<file path="config.mk">
export PLATFORM = asap7
export DESIGN_NAME = sorted_table_writer_flat
export DESIGN_NICKNAME = d
export VERILOG_FILES = /design/src/rtl/sorted_table_writer_if.sv /design/src/rtl/sorted_table_writer.sv /design/src/flat_wrapper.sv
export SDC_FILE = /design/constraint.sdc
export NUM_CORES = 1
export LEC_CHECK = 0
export ABC_CLOCK_PERIOD_IN_PS = 670
export BUFFER_PORTS_ARGS = -buffer_cell BUFx2_ASAP7_75t_R
export CAP_MARGIN = 25
export CELL_PAD_IN_SITES_DETAIL_PLACEMENT = 1
export CELL_PAD_IN_SITES_GLOBAL_PLACEMENT = 2
export CORE_MARGIN = 2
export CORE_UTILIZATION = 39
export CORNER = TC
export DETAILED_ROUTE_END_ITERATION = 16
export GPL_ROUTABILITY_DRIVEN = 1
export GPL_TIMING_DRIVEN = 0
export PLACE_DENSITY = 0.95
export SLEW_MARGIN = 20
export SYNTH_ARGS = -nofsm -noshare
export SYNTH_HDL_FRONTEND = slang
export SYNTH_SLANG_ARGS = --single-unit
</file>
<file path="constraint.sdc">
# times in ps, capacitances in fF
create_clock -name clk -period 670 [get_ports clk]
set_clock_uncertainty 15 [all_clocks]
set_input_delay 33.5 -clock clk [delete_from_list [all_inputs] [get_ports clk]]
set_output_delay 33.5 -clock clk [all_outputs]
set_load 3 [all_outputs]
</file>
<file path="src/rtl/sorted_table_writer_if.sv">
// Insert handshake and RAM port bundle for sorted_table_writer.
// The slave modport is the writer itself; master is whoever feeds values and hosts the RAM.
interface sorted_table_writer_if #(
    parameter int DW = 8,
    parameter int AW = 4
);
    logic          in_valid;
    logic          in_ready;
    logic [DW-1:0] in_data;
    logic [AW-1:0] mem_addr;
    logic          mem_we;
    logic [DW-1:0] mem_wdata;
    logic [DW-1:0] mem_rdata;

    modport slave (
        input  in_valid, in_data, mem_rdata,
        output in_ready, mem_addr, mem_we, mem_wdata
    );

    modport master (
        output in_valid, in_data, mem_rdata,
        input  in_ready, mem_addr, mem_we, mem_wdata
    );
endinterface

</file>
<file path="src/rtl/sorted_table_writer.sv">
// Insertion-sort writer for the ascending lookup table: scans from the top entry down,
// shifting larger entries up one slot through a single-port RAM with RD_LAT read latency.
module sorted_table_writer #(
    parameter int DW     = 8,
    parameter int AW     = 4,
    parameter int RD_LAT = 2
) (
    input  logic                   clk,
    input  logic                   rst_n,
    input  logic                   clear,
    sorted_table_writer_if.slave   bus,
    output logic [AW:0]            count,
    output logic                   full,
    output logic                   busy,
    output logic                   done
);

    localparam int DEPTH = 1 << AW;
    localparam int WCW   = (RD_LAT > 1) ? $clog2(RD_LAT) : 1;

    typedef enum logic [2:0] {
        IDLE,
        READ,
        WAIT,
        CMP,
        SHIFT,
        PLACE,
        FIN
    } state_t;

    state_t         state;
    state_t         state_next;
    logic [DW-1:0]  val;
    logic [DW-1:0]  sreg;
    logic [AW-1:0]  idx;
    logic [AW-1:0]  pos;
    logic [WCW-1:0] wcnt;
    logic           xfer;
    logic [AW-1:0]  mem_addr;
    logic           mem_we;
    logic [DW-1:0]  mem_wdata;

    assign full         = (count == (AW+1)'(DEPTH));
    assign busy         = (state != IDLE);
    assign done         = (state == FIN);
    assign bus.in_ready = (state == IDLE) && !full && !clear;
    assign xfer         = bus.in_valid && bus.in_ready;

    assign bus.mem_addr  = mem_addr;
    assign bus.mem_we    = mem_we;
    assign bus.mem_wdata = mem_wdata;

    always_ff @(posedge clk) begin
        if (!rst_n)
            state <= IDLE;
        else
            state <= state_next;
    end

    // The RAM address is held at idx through CMP so the read pipeline still returns that entry.
    always_comb begin
        state_next = state;
        mem_addr   = '0;
        mem_we     = 1'b0;
        mem_wdata  = '0;
        case (state)
            IDLE: begin
                if (xfer)
                    state_next = (count == '0) ? PLACE : READ;
            end
            READ: begin
                mem_addr   = idx;
                state_next = WAIT;
            end
            WAIT: begin
                mem_addr = idx;
                if (wcnt == '0)
                    state_next = CMP;
            end
            CMP: begin
                mem_addr   = idx;
                state_next = (bus.mem_rdata > val) ? SHIFT : PLACE;
            end
            SHIFT: begin
                mem_addr   = idx + 1'b1;
                mem_wdata  = sreg;
                mem_we     = 1'b1;
                state_next = (idx == '0) ? PLACE : READ;
            end
            PLACE: begin
                mem_addr   = pos;
                mem_wdata  = val;
                mem_we     = 1'b1;
                state_next = FIN;
            end
            FIN: begin
                state_next = IDLE;
            end
            default: begin
                state_next = IDLE;
            end
        endcase
    end

    // Clear and a transfer never coincide because in_ready is gated by clear.
    always_ff @(posedge clk) begin
        if (!rst_n) begin
            count <= '0;
            val   <= '0;
            sreg  <= '0;
            idx   <= '0;
            pos   <= '0;
            wcnt  <= '0;
        end else begin
            case (state)
                IDLE: begin
                    if (clear) begin
                        count <= '0;
                    end else if (xfer) begin
                        val <= bus.in_data;
                        if (count == '0)
                            pos <= '0;
                        else
                            idx <= AW'(count - 1'b1);
                    end
                end
                READ: begin
                    wcnt <= WCW'(RD_LAT - 1);
                end
                WAIT: begin
                    if (wcnt != '0)
                        wcnt <= wcnt - 1'b1;
                end
                CMP: begin
                    if (bus.mem_rdata > val)
                        sreg <= bus.mem_rdata;
                    else
                        pos <= idx + 1'b1;
                end
                SHIFT: begin
                    if (idx == '0)
                        pos <= '0;
                    else
                        idx <= idx - 1'b1;
                end
                PLACE: begin
                    count <= count + 1'b1;
                end
                default: begin
                end
            endcase
        end
    end

endmodule

</file>
<file path="src/flat_wrapper.sv">
// flat-port wrapper written by rule: the top's interface ports become plain ports
module sorted_table_writer_flat 
#(
    parameter int DW     = 8,
    parameter int AW     = 4,
    parameter int RD_LAT = 2
)
  (clk, rst_n, clear, count, full, busy, done, bus_in_valid, bus_in_data, bus_mem_rdata, bus_in_ready, bus_mem_addr, bus_mem_we, bus_mem_wdata);
  sorted_table_writer_if #(.DW(DW), .AW(AW)) bus_i ();
  input  logic clk;
  input  logic rst_n;
  input  logic clear;
  output logic [AW:0] count;
  output logic full;
  output logic busy;
  output logic done;
  input wire logic [$bits(bus_i.in_valid)-1:0] bus_in_valid;
  input wire logic [$bits(bus_i.in_data)-1:0] bus_in_data;
  input wire logic [$bits(bus_i.mem_rdata)-1:0] bus_mem_rdata;
  output wire logic [$bits(bus_i.in_ready)-1:0] bus_in_ready;
  output wire logic [$bits(bus_i.mem_addr)-1:0] bus_mem_addr;
  output wire logic [$bits(bus_i.mem_we)-1:0] bus_mem_we;
  output wire logic [$bits(bus_i.mem_wdata)-1:0] bus_mem_wdata;
  assign bus_i.in_valid = bus_in_valid;
  assign bus_i.in_data = bus_in_data;
  assign bus_i.mem_rdata = bus_mem_rdata;
  assign bus_in_ready = bus_i.in_ready;
  assign bus_mem_addr = bus_i.mem_addr;
  assign bus_mem_we = bus_i.mem_we;
  assign bus_mem_wdata = bus_i.mem_wdata;
  sorted_table_writer #(.DW(DW), .AW(AW), .RD_LAT(RD_LAT)) u_core (.clk(clk), .rst_n(rst_n), .clear(clear), .bus(bus_i), .count(count), .full(full), .busy(busy), .done(done));
endmodule
</file>
# Yosys cells after proc, flatten, opt, wreduce, memory -nomap -nowiden
# Cells that the tools add are included.
[word_totals]
reg_bits = 33
inputBits = 20
output_inout_bits = 22
word_cells = 75
[classes]
n_addsub = 5
magnitude_cmp = 1
eq_ne = 16
mux = 24
bitwise = 1
reduce_logical = 21
[op_table]
columns = ["operator", "count"]
rows = [
  ["$mux 4", 9],
  ["$pmux 4 s3", 2],
  ["$pmux 3 s6", 1],
  ["$pmux 8 s2", 1],
  ["$ne 2x2->1 const B", 7],
  ["$mux 3", 4],
  ["$pmux 5 s2", 1],
  ["$eq 3x3->1 const B", 3],
  ["$gt 8x8->1", 1],
  ["$pmux 4 s2", 1],
  ["$sub 4x1->4 const B", 2],
  ["$eq 3x2->1 const B", 2],
  ["$reduce_and 2->1", 3],
  ["$reduce_and 6->1", 1],
  ["$reduce_bool 2->1", 3],
  ["$reduce_bool 3->1", 2],
  ["$add 5x1->5 const B", 1],
  ["$eq 5x5->1 const B", 1],
  ["$logic_not 5->1", 1],
  ["$mux 5", 1],
  ["$reduce_and 5->1", 1],
  ["$add 4x1->4 const B", 1],
  ["$logic_not 4->1", 1],
  ["$ne 2x1->1 const B", 2],
  ["other kinds (11)", 16],
]

# Logic depth before layout (Yosys ltp)
# Gate-level depths: netlist (run 1).
[depth]
word_depth = 8
depth_mapped = 7
depth_no_buf = 6

# Worst setup path after synthesis (run 1)
# No wires, ideal clock.
[synth_path]
kind = "register -> register"
start = "register u_core.val[2]"
end = "register u_core.pos[2]"
setup_ps = 17.3
arrival_time_ps = 266.8
required_ps = 637.7
setup_slack_ps = 370.9
path_stages_with_launch = 8
n_path_buf = 1
period_less_slack_ps = 299.1
path_cell_list = "DFFHQNx1 XOR2x2 OA211x2 OAI21x1 AO221x2 BUFx6f AND5x1 AO21x2"
[synth_between]
elab_chain_cells = 3
[synth_rtl]
columns = ["item", "line", "source"]
rows = [
  ["start, declared", "sorted_table_writer.sv:33", "logic [DW-1:0] val;"],
  ["start signal, assigned", "sorted_table_writer.sv:120", "val <= bus.in_data;"],
  ["$gt 8x8->1", "sorted_table_writer.sv:135", "if (bus.mem_rdata > val)"],
  ["$ne 2x2->1 (no line)", "--", ""],
  ["$reduce_and 6->1 (no line)", "--", ""],
  ["end signal, assigned", "sorted_table_writer.sv:138", "pos <= idx + 1'b1;"],
  ["end, declared", "sorted_table_writer.sv:36", "logic [AW-1:0] pos;"],
]
# Every way passes these cells.
# A chain may end at the register's enable or synchronous reset.

# Worst setup path after layout (run 1)
[layout_path]
start = "register u_core.state[0]"
end = "output port bus_mem_wdata[3]"
[layout_between]
elab_chain_cells = 2
elab_cells_between_ends = 3
classes_between = "2 x eq/ne; 1 x mux"
[layout_rtl]
columns = ["item", "line", "source"]
rows = [
  ["start, declared", "sorted_table_writer.sv:31", "state_t state;"],
  ["start signal, assigned", "sorted_table_writer.sv:57", "state <= state_next;"],
  ["$eq 3x3->1", "sorted_table_writer.sv:66", "case (state)"],
  ["$pmux 8 s2 *", "sorted_table_writer.sv:66", ""],
  ["end, declared", "flat_wrapper.sv:23", "output wire logic [$bits(bus_i.mem_wdata)-1:0] bus_mem_wdata;"],
]
# Every way passes the cells marked *; elsewhere a longest branch is shown, timed or not.

==> results.txt, run 1 <==
----------------------------------------------------
[Synthesis]
  Number of distinct library cells after synthesis ... 36
  Post-synthesis cell count ... 242
  Top post-synthesis cells by area ... DFFHQNx1_ASAP7_75t_R, OA211x2_ASAP7_75t_R, NAND2x1_ASAP7_75t_R
  Total number of yosys warnings ... 1
  Nets in the synthesized netlist ... 262
  Biggest area consumer among synthesized cells ... DFFHQNx1_ASAP7_75t_R
  Asr flop ratio synth ... 0%
  Fraction of the yosys area taken by sequential cells ... 30.8%
  Number of synthesized register bits ... 33
  Main synth FF type ... DFFHQNx1_ASAP7_75t_R
  Netlist Area Pre-Place ... 31.3 um2
  Mean Syn Cell Area ... 0.129 um2
  Portion of synthesized cell area occupied by the leading cell type ... just over 30%

[STA]
  Relative slew slack ... 69.0%
  Number of endpoints with negative hold slack in the final report ... 0
  FMAX ... around 2600 MHz
  Worst slew pin tran ... approximately 99 ps
  Pins over their slew limit ... 0
  Smallest hold slack ... 5.59 ps
  Fraction of the cycle the final worst path needs ... 57.2%
  Final Critical Period ... 383 ps
  Aggregate negative setup slack ... 0 ps
  Unrepaired setup endpoints after global routing ... false
  Setup violation total in the final timing report ... 0

[Setup path]
  Crit path DAT ... approximately 330 ps
  Kind of end point of the critical path ... output port
  RR Startpoint ... u_core.state[0]
  Cell Chain, Critical Path ... INVx1 -> OR3x1 -> BUFx2 -> BUFx2 -> OAI22x1 -> BUFx2
  Internal reg-to-reg setup slack ... 354 ps
  Slowest stage cell, crit path ... DFFHQNx1_ASAP7_75t_R
  Cell class contributing the biggest share of worst-path delay ... buffers and inverters
  Terminus of the critical flop-to-flop path ... u_core.idx[3]
  Most used cell, CP ... BUFx2_ASAP7_75t_R
  CP peak stage delay ... 80 ps
  Worst EP required ... 622 ps
  Number of buffers and inverters on the critical path ... 4
  Startpoint class of the critical path ... register
  Depth of the most critical reg-to-reg path ... 6
  Maximum fanout count along the critical path ... 10
  Critical path class ... register to output port

[Drt]
  Pre-antenna DRT Iters ... 2
  WL/cell ... 2.04 um
  Wire length after detailed routing ... 755 um
  DRC violations left ... 0
  Number of DRC markers in iteration 0 ... 70
  Detail Route Antenna Nets ... 0
  Average vias per placed instance ... 6.80
  Total vias in the final route ... 2516

[Clocking]
  Maximum root-to-sink buffer count ... 2
  Count of hold-fix buffers inserted at cts ... 16
  Clock network latency to the later pin of the worst-skew pair ... 55 ps
  Clock slew seen by the registers of the worst setup and hold paths ... 39 ps
  Deepest level of the CTS H-tree ... 2
  Root buf cell ... BUFx2_ASAP7_75t_R
  Sinks on Clock Net ... 33
  Clock tree from TritonCTS ... built
  Resized Gates After CTS ... 0
  Buffer count from post-CTS setup fixing ... 0
  Clock buffer count from CTS ... 5

[Floorplan]
  I/O pin cnt ... 42
  Die Ht ... 13.0 um
  Die outline width ... around 13 um
  Std cell rows ... 32
  Starting density of the core ... 40.9%
  Die Area ... ~170 um2
  Core footprint ... about 77 um2

[Global route]
  Maximum number of pins on one net before global-route repair ... 13
  Layer carrying the most global-route usage ... M2
  Grt ovf ... 0
  Overall fraction of global-route tracks in use ... about 5.5%
  Global-route wire length before repair ... 1200 um
  M4 Usage GRT ... 2.00%
  M2 Usage GRT ... 12.0%
  Via count of the first global-routing pass ... 2429
  Global-route track usage on M3 ... 10.7%

[Worst hold path]
  Class of the most critical hold timing path ... input port to register
  Number of instances on the worst hold path ... 3
  Capture endpoint of the worst hold path ... u_core.val[4]
  Hold path startpoint ... bus_in_data[4]

[Power and ir drop]
  Power share of the clock group ... approximately 14%
  Peak supply drop ... 1410 uV
  Sequential Power Share ... 36.4%
  Internal Pwr Total ... 0.137 mW
  Combinational Power Share ... 49.4%
  Leakage power of the design ... 35.6 nW
  Power Dens Cells ... 6170 mW/mm2
  Switching power as a share of total power ... 41.3%
  Net switching power ... 0.0964 mW

[Placed design]
  Port-buffer cells ... 40
  Estimated wirelength of the detail-placed design ... about 580 um
  Routability-driven placement congestion ratio ... 0.591

[Layout]
  Final #Nets ... about 330
  Area growth from synthesis to final layout ... 21.0%
  Number of antenna repair diodes ... 0
  Fraction of layout instances using a drive strength above 1 ... about 49%

[Job]
  Reported max-cap violation count ... 0

[Status]
  Run status ... finished, final reports clean

----------------------------------------------------
-- worst max path at each step --
stage                    start                to  slack (ps)  cells after the start
2_1_floorplan    u_core.val[2]     u_core.pos[2]         371                      7
3_3_place_gp   u_core.state[0]  bus_mem_wdata[1]         351                      6
3_5_place_dp   u_core.state[0]  bus_mem_wdata[1]         350                      6
4_1_cts        u_core.state[0]  bus_mem_wdata[1]         285                      6
5_1_grt        u_core.state[0]  bus_mem_wdata[1]         273                      6
6_report       u_core.state[0]  bus_mem_wdata[3]         287                      6
-- synth_stat cells (all sizes together), types with 4 or more instances --
cell / number
BUF: 16
XNOR2: 4
OAI21: 4
AOI21: 7
AO21: 20
AND5: 4
INV: 17
XOR2: 8
DFFHQN: 33
AND2: 13
OA21: 11
AND3: 12
NOR2: 5
OR3: 8
OA211: 25
AOI211: 5
OAI22: 8
NAND2: 24
-- logic make-up after synthesis --
logic type / share of synthesized area (%)
AOI/OAI and AO/OA: 33.1
and+or+nand+nor: 22.4
buffers and inverters: 7.04
DFF: 30.8
xor gates and xnor gates: 6.29
adders and majority gates: 0.420
-- routing by layer --
metal	vias to the layer above	routed length [um]	share of wire [%]
M6	0	0	0
M1	999	-	-
M2	1383	302	40
M5	0	37	4.9
M4	31	57	7.5
M3	103	358	47
M7	-	0	0
-- layout by cell type (no fill, tap or decap), drive strengths merged --
cell,n
BUF,77
DFFHQN,33
OA211,25
NAND2,24
AO21,20
INV,20
AND2,13
AND3,12
OA21,11
OR3,8
OAI22,8
XOR2,8
AOI21,7
NOR2,5
AOI211,5
OAI21,4
XNOR2,4
AND5,4
AO32,3
OA22,3
OR4,3
AND4,3
AO22,2
NOR3,1
MAJ,1
OR2,1
AO221,1
-- tightest hold or removal path: cells and delay by family --
| family | cells | cell delay (ps) |
|---|---|---|
| AO/OA/AOI/OAI | 1 | 30 |
| buffers and inverters | 2 | 32 |
-- area by class of cell --
class	count	area (um2)
tap	64	1.87
sequential	33	9.62
buffer	16	1.44
clock buffer	5	0.365
inverter	17	0.758
timing repair buffer	56	4.08
fill	547	38.7
clock inverter	3	0.262
multi-input combinational	176	19.4
-- power groups by stage --
stage,logic (mW),clock network [mW],registers (mW)
after floorplan,0.0957,0,0.0860
after global placement,0.113,0,0.0876
after detailed placement,0.114,0,0.0879
after CTS,0.116,0.0337,0.0850
after global routing,0.121,0.0355,0.0859
final,0.115,0.0333,0.0850
-- metrics by stage --
stage	instances	setup slack [ps]	power, mW	utilization (%)	cell area (um2)
3_5_place_dp	346	350	0.202	47.1	36.1
6_report	370	287	0.234	49.5	37.8
4_1_cts	370	285	0.234	49.5	37.8
2_1_floorplan	242	371	0.182	-	31.3
5_1_grt	370	273	0.242	49.5	37.8
3_3_place_gp	346	351	0.201	47.1	36.1
-- state kept, by name, indices dropped and copies added (netlist names) --
| signal | cells |
|---|---|
| u_core.count | 5 |
| u_core.pos | 4 |
| u_core.sreg | 8 |
| u_core.wcnt | 1 |
| u_core.state | 3 |
| u_core.val | 8 |
| u_core.idx | 4 |
(Power assumes the default switching activity.)
==> run 2, diff against run 1 <==
--- a/config.mk
+++ b/config.mk
@@ -5,18 +5,18 @@
 export SDC_FILE = /design/constraint.sdc
 export NUM_CORES = 1
 export LEC_CHECK = 0
-export ABC_CLOCK_PERIOD_IN_PS = 670
+export ABC_CLOCK_PERIOD_IN_PS = 305
 export BUFFER_PORTS_ARGS = -buffer_cell BUFx2_ASAP7_75t_R
 export CAP_MARGIN = 25
 export CELL_PAD_IN_SITES_DETAIL_PLACEMENT = 1
 export CELL_PAD_IN_SITES_GLOBAL_PLACEMENT = 2
 export CORE_MARGIN = 2
-export CORE_UTILIZATION = 39
+export CORE_UTILIZATION = 33
 export CORNER = TC
 export DETAILED_ROUTE_END_ITERATION = 16
 export GPL_ROUTABILITY_DRIVEN = 1
 export GPL_TIMING_DRIVEN = 0
-export PLACE_DENSITY = 0.95
+export PLACE_DENSITY = 0.89
 export SLEW_MARGIN = 20
 export SYNTH_ARGS = -nofsm -noshare
 export SYNTH_HDL_FRONTEND = slang
==> constraint.sdc (replaced) <==
# times in ps, capacitances in fF
create_clock -name clk -period 305 [get_ports clk]
set_clock_uncertainty 15 [all_clocks]
set_input_delay 15.25 -clock clk [delete_from_list [all_inputs] [get_ports clk]]
set_output_delay 15.25 -clock clk [all_outputs]
set_load 3 [all_outputs]
==> run 2 against run 1 <==
Count of clock-buffer cells in the layout did not move. Combinational power rose to 3.1 times the previous value. The run now ends with negative setup slack unresolved. Critical path type unchanged. Sequential cell count did not move. First-iteration DRC count rose by 5.7%. Wire length rose by 16%.
==> results.txt, run 2 (synthesis gave the netlist of run 1 again) <==
----------------------------------------------------
[STA]
  Final Critical Period ... around 310 ps
  Unrepaired setup endpoints after global routing ... true
  Relative slew slack ... 68.3%
  Setup violation total in the final timing report ... 6
  Number of endpoints with negative hold slack in the final report ... 0
  Pins over their slew limit ... 0
  Worst slew pin tran ... 101 ps
  FMAX ... 3260 MHz
  Minimum setup slack in the final design ... -1.28 ps
  Aggregate negative setup slack ... -4.44 ps
  Fraction of the cycle the final worst path needs ... 100%

[Clocking]
  Clock slew seen by the registers of the worst setup and hold paths ... 39 ps
  Maximum root-to-sink buffer count ... 2
  Root buf cell ... BUFx2_ASAP7_75t_R
  Sinks on Clock Net ... 33
  Clock network latency to the later pin of the worst-skew pair ... 55 ps
  Clock tree from TritonCTS ... built
  Clock buffer count from CTS ... 5
  Deepest level of the CTS H-tree ... 2

[Worst hold path]
  Hold path startpoint ... bus_in_data[6]
  Class of the most critical hold timing path ... input port to register

[Drt]
  Total vias in the final route ... approximately 2800
  Wire length after detailed routing ... approximately 880 um
  Routed length on M2 ... 344 um
  M4 routed WL ... between 50 and 60 um
  Detail Route Antenna Nets ... 0
  Pre-antenna DRT Iters ... 2
  DRC violations left ... 0
  Average vias per placed instance ... ~6.4
  Wire length on M3 ... about 450 um
  WL/cell ... 2.04 um
  Number of DRC markers in iteration 0 ... 74

[Setup path]
  Maximum fanout count along the critical path ... 7
  Cell class contributing the biggest share of worst-path delay ... buffers and inverters
  Kind of end point of the critical path ... output port
  Depth of the most critical reg-to-reg path ... 7
  Beginning of the critical path ... u_core.state[2]
  Critical path class ... register to output port
  Critical Path Sink ... bus_mem_wdata[1]
  RR Startpoint ... u_core.val[6]
  CP peak stage delay ... 70 ps
  Cell Chain, Critical Path ... BUFx3 -> OR3x1 -> BUFx6f -> BUFx6f -> OAI22x1 -> BUFx3
  Startpoint class of the critical path ... register
  Crit path DAT ... between 200 and 300 ps
  Worst EP required ... 275 ps
  Count of cell instances traversed by the critical path ... 6
  Terminus of the critical flop-to-flop path ... u_core.pos[1]
  Slowest stage cell, crit path ... DFFHQNx1_ASAP7_75t_R
  Number of buffers and inverters on the critical path ... 4
  Internal reg-to-reg setup slack ... -1 ps

[Floorplan]
  I/O pin cnt ... 42
  Std cell rows ... 35
  Die Area ... 189 um2
  Core footprint ... about 91 um2
  Die Ht ... 13.7 um
  Starting density of the core ... 34.2%
  Die outline width ... 13.7 um

[Global route]
  Maximum number of pins on one net before global-route repair ... 13
  Grt ovf ... 0
  Via count of the first global-routing pass ... roughly 2700
  Global-route wire length before repair ... between 1000 and 1500 um
  Overall fraction of global-route tracks in use ... 5.46%

[Status]
  Run status ... finished with violations
  Violations in the final reports ... negative setup slack

[Layout]
  Area growth from synthesis to final layout ... 41.8%
  Most common library cell in the layout ignoring fill and taps ... BUFx2_ASAP7_75t_R
  Final #Nets ... 379
  Most frequent cells in the layout ... BUFx2_ASAP7_75t_R, BUFx3_ASAP7_75t_R, DFFHQNx1_ASAP7_75t_R
  Largest registers ... u_core.sreg: 8 flops, u_core.val: 8 flops, u_core.count: 5 flops
  Final core occ ... 48.5%
  Fraction of layout instances using a drive strength above 1 ... between 50% and 60%
  Number of antenna repair diodes ... 0

[Placed design]
  Port-buffer cells ... 40
  Pre-CTS WS ... -5.29 ps
  Estimated wirelength of the detail-placed design ... just under 600 um
  Routability-driven placement congestion ratio ... roughly 0.57

[Power and ir drop]
  Peak supply drop ... 4040 uV
  Leakage power of the design ... 47.1 nW
  Power Dens Cells ... 13700 mW/mm2
  Final Power ... 0.607 mW

[Job]
  Reported max-cap violation count ... 0

----------------------------------------------------
run 2: per-layer routing:
| layer | GRT usage (%) | vias up | part of all wire, % |
|---|---|---|---|
| M1 | - | 1108 | - |
| M2 | 11.4 | 1529 | 39 |
| M3 | 11.4 | 112 | 51 |
| M4 | 2.14 | 24 | 6.5 |
| M5 | 1.37 | 0 | 2.7 |
| M6 | 0 | 0 | 0 |
| M7 | 0 | - | 0 |
run 2: area by class of cell:
class                   count  area [um2]
plain buffers              15        2.00
clock buffers               5       0.365
clock inverters             3       0.262
fillers                   637        47.0
inverters                  17       0.816
multi-input cells         176        20.1
flip-flops and latches     33        9.64
well taps                  70        2.04
repair buffers            111        9.07
run 2: worst min-delay path by stage:
| stage | to | slack [ps] | depth (start not counted) |
|---|---|---|---|
| floorplan | u_core.val[0] | 20 | 1 |
| finish | u_core.val[6] | 4 | 4 |
| CTS | u_core.val[3] | 4 | 4 |
| detailed placement | u_core.val[3] | 36 | 2 |
| global placement | u_core.val[1] | 36 | 2 |
| global route | u_core.val[4] | 1 | 4 |
run 2: per-stage QoR:
stage	hold slack, ps	cells	cell area (um2)
6_report	4.31	430	44.3
5_1_grt	1.33	430	44.3
4_1_cts	3.99	416	42.1
3_5_place_dp	36.3	352	36.2
3_3_place_gp	35.9	352	36.2
2_1_floorplan	19.7	242	31.3
run 2: worst min-delay path, stage by stage:
cell and delay, ps:
BUFx2_ASAP7_75t_R 15, BUFx2_ASAP7_75t_R 17, BUFx2_ASAP7_75t_R 17, OA211x2_ASAP7_75t_R 30
run 2: power breakdown:
part	switching, mW	internal, mW
sequential	0.0183	0.161
clock	0.0524	0.0218
combinational	0.169	0.185
total	0.240	0.367
run 2: repair_timing:
item | in CTS | in global routing
setup buffers | 21 | 14
hold buffers | 34 | 0
pin swaps | 2 | 13
gates cloned | 1 | 1
endpoints found under the setup margin | 21 | 32
resized for setup | 27 | 26
endpoints found under the hold margin | 20 | 0
==> run 3, diff against run 2 <==
--- a/config.mk
+++ b/config.mk
@@ -21,3 +21,4 @@
 export SYNTH_ARGS = -nofsm -noshare
 export SYNTH_HDL_FRONTEND = slang
 export SYNTH_SLANG_ARGS = --single-unit
+export TNS_END_PERCENT = 30
==> run 3 against run 2 <==
The flow still finishes with violations (negative setup slack). Final cell count decreased by 1.9%. Clock power down 2%. Combinational power is 2% lower. Sequential share of layout area rose by 0.36 points. Critical path type is now register to register. Highest routed layer unchanged.
==> results.txt, run 3 (synthesis gave the netlist of run 1 again) <==
----------------------------------------------------
[Status]
  Run status ... finished with violations
  Violations in the final reports ... negative setup slack

[STA]
  Smallest hold slack ... about 5 ps
  Unrepaired setup endpoints after global routing ... true
  Final Critical Period ... 305 ps
  Fraction of the cycle the final worst path needs ... 100%
  Relative slew slack ... 67.1%
  Setup violation total in the final timing report ... 3
  Minimum setup slack in the final design ... -0.275 ps
  FMAX ... 3280 MHz
  Number of endpoints with negative hold slack in the final report ... 0
  Pins over their slew limit ... 0
  Worst slew pin tran ... between 100 and 150 ps

[Clocking]
  Clock tree from TritonCTS ... built
  Sinks on Clock Net ... 33
  Clock slew seen by the registers of the worst setup and hold paths ... 38 ps
  Deepest level of the CTS H-tree ... 2
  Root buf cell ... BUFx2_ASAP7_75t_R
  Clock network latency to the later pin of the worst-skew pair ... 54 ps
  Clock buffer count from CTS ... 5
  Maximum root-to-sink buffer count ... 2

[Setup path]
  Terminus of the critical flop-to-flop path ... u_core.pos[1]
  RR Startpoint ... u_core.val[6]
  Crit path DAT ... between 300 and 400 ps
  Worst EP required ... around 330 ps
  Slowest stage cell, crit path ... DFFHQNx1_ASAP7_75t_R
  Depth of the most critical reg-to-reg path ... 7
  Cell Chain, Critical Path ... XOR2x1 -> AND4x1 -> AOI211x1 -> AO221x2 -> BUFx6f -> AND5x2 -> AO21x2
  Critical path class ... register to register
  Kind of end point of the critical path ... register
  Internal reg-to-reg setup slack ... -0.3 ps
  CP peak stage delay ... 74 ps
  Maximum fanout count along the critical path ... 5
  Startpoint class of the critical path ... register

[Global route]
  Maximum number of pins on one net before global-route repair ... 13
  Via count of the first global-routing pass ... around 2700
  Overall fraction of global-route tracks in use ... 5.43%
  Grt ovf ... 0
  Global-route wire length before repair ... 1360 um

[Worst hold path]
  Capture endpoint of the worst hold path ... u_core.val[6]
  Hold path startpoint ... bus_in_data[6]
  Number of instances on the worst hold path ... 4
  Class of the most critical hold timing path ... input port to register

[Layout]
  Area growth from synthesis to final layout ... 39.5%
  Largest registers ... u_core.sreg: 8 flops, u_core.val: 8 flops, u_core.count: 5 flops
  Final #Nets ... around 370
  Most common library cell in the layout ignoring fill and taps ... BUFx2_ASAP7_75t_R
  Most frequent cells in the layout ... BUFx2_ASAP7_75t_R, BUFx3_ASAP7_75t_R, DFFHQNx1_ASAP7_75t_R
  Fraction of layout instances using a drive strength above 1 ... 58.5%
  Sequential cell area ... around 9.6 um2
  Number of antenna repair diodes ... 0
  Multi-input combinational cell area ... 20.1 um2
  Final core occ ... 47.8%
  Layout filler cell count ... roughly 630
  Final Instance Count excl. Fillers ... 422

[Placed design]
  Estimated wirelength of the detail-placed design ... ~600 um
  Post-placement cell count ... roughly 350
  Routability-driven placement congestion ratio ... roughly 0.57
  Port-buffer cells ... 40
  Pre-CTS WS ... -5.29 ps

[Floorplan]
  Die outline width ... around 14 um
  Die Ht ... 13.7 um
  Die Area ... 189 um2
  Starting density of the core ... 34.2%
  Std cell rows ... 35
  Core footprint ... 91.3 um2
  I/O pin cnt ... 42

[Power and ir drop]
  Power Dens Cells ... 13700 mW/mm2
  Leakage power of the design ... 45.7 nW
  Final Power ... 0.598 mW
  Peak supply drop ... 4230 uV

[Drt]
  Pre-antenna DRT Iters ... 4
  Wire length after detailed routing ... 861 um
  Average vias per placed instance ... ~6.6
  Total vias in the final route ... 2776
  DRC violations left ... 0
  Detail Route Antenna Nets ... 0
  Number of DRC markers in iteration 0 ... 44
  WL/cell ... between 2 and 2.5 um

[Job]
  Reported max-cap violation count ... 0

----------------------------------------------------
run 3: worst max-delay path by stage:
stage	endpoint	cells after the start	from	slack, ps
finish	u_core.pos[1]	7	u_core.val[6]	-0.3
detailed placement	u_core.pos[1]	7	u_core.val[2]	-5
global placement	u_core.pos[1]	7	u_core.val[2]	-3
CTS	u_core.pos[1]	7	u_core.val[6]	-1
global route	bus_mem_wdata[4]	6	u_core.state[2]	-11
floorplan	u_core.pos[2]	7	u_core.val[2]	6
run 3: through the flow:
stage | TNS [ps] | area (um2)
5_1_grt | -168 | 43.6
4_1_cts | -2.84 | 42.0
6_report | -0.485 | 43.6
3_3_place_gp | -10.6 | 36.2
3_5_place_dp | -17.4 | 36.2
2_1_floorplan | 0 | 31.3
run 3: per-layer routing:
metal	GRT usage [%]	routed length (um)
M2	11.3	331
M3	11.3	436
M4	2.06	63
M5	1.60	30
M6	0	0
M7	0	0
run 3: final cells by class:
class | instances | area share (%)
Multi-Input combinational cell | 176 | 46.2
Clock buffer | 5 | 0.836
Sequential cell | 33 | 22.1
Buffer | 16 | 4.91
Clock inverter | 3 | 0.602
Tap cell | 70 | 4.68
Timing Repair Buffer | 102 | 18.9
Inverter | 17 | 1.84
run 3: critical path: cells and delay by family, from the launching register on:
family / cells / cell delay (ps)
flip-flops: 1 / 74
XOR/XNOR: 1 / 36
buffers and inverters: 1 / 24
AND/OR/NAND/NOR: 2 / 61
AO/OA/AOI/OAI: 3 / 81
run 3: power by group:
group	switching [mW]	internal, mW
sequential	0.0187	0.161
clock	0.0510	0.0218
combinational	0.166	0.180
total	0.236	0.362
run 3: timing repair:
item                                   CTS  global route
resized for setup                       26            23
cloned                                   1             1
setup endpoints to repair               21            32
pin swaps                                2            16
hold buffers                            34             0
endpoints found under the hold margin   20             0
setup buffers                           20             6
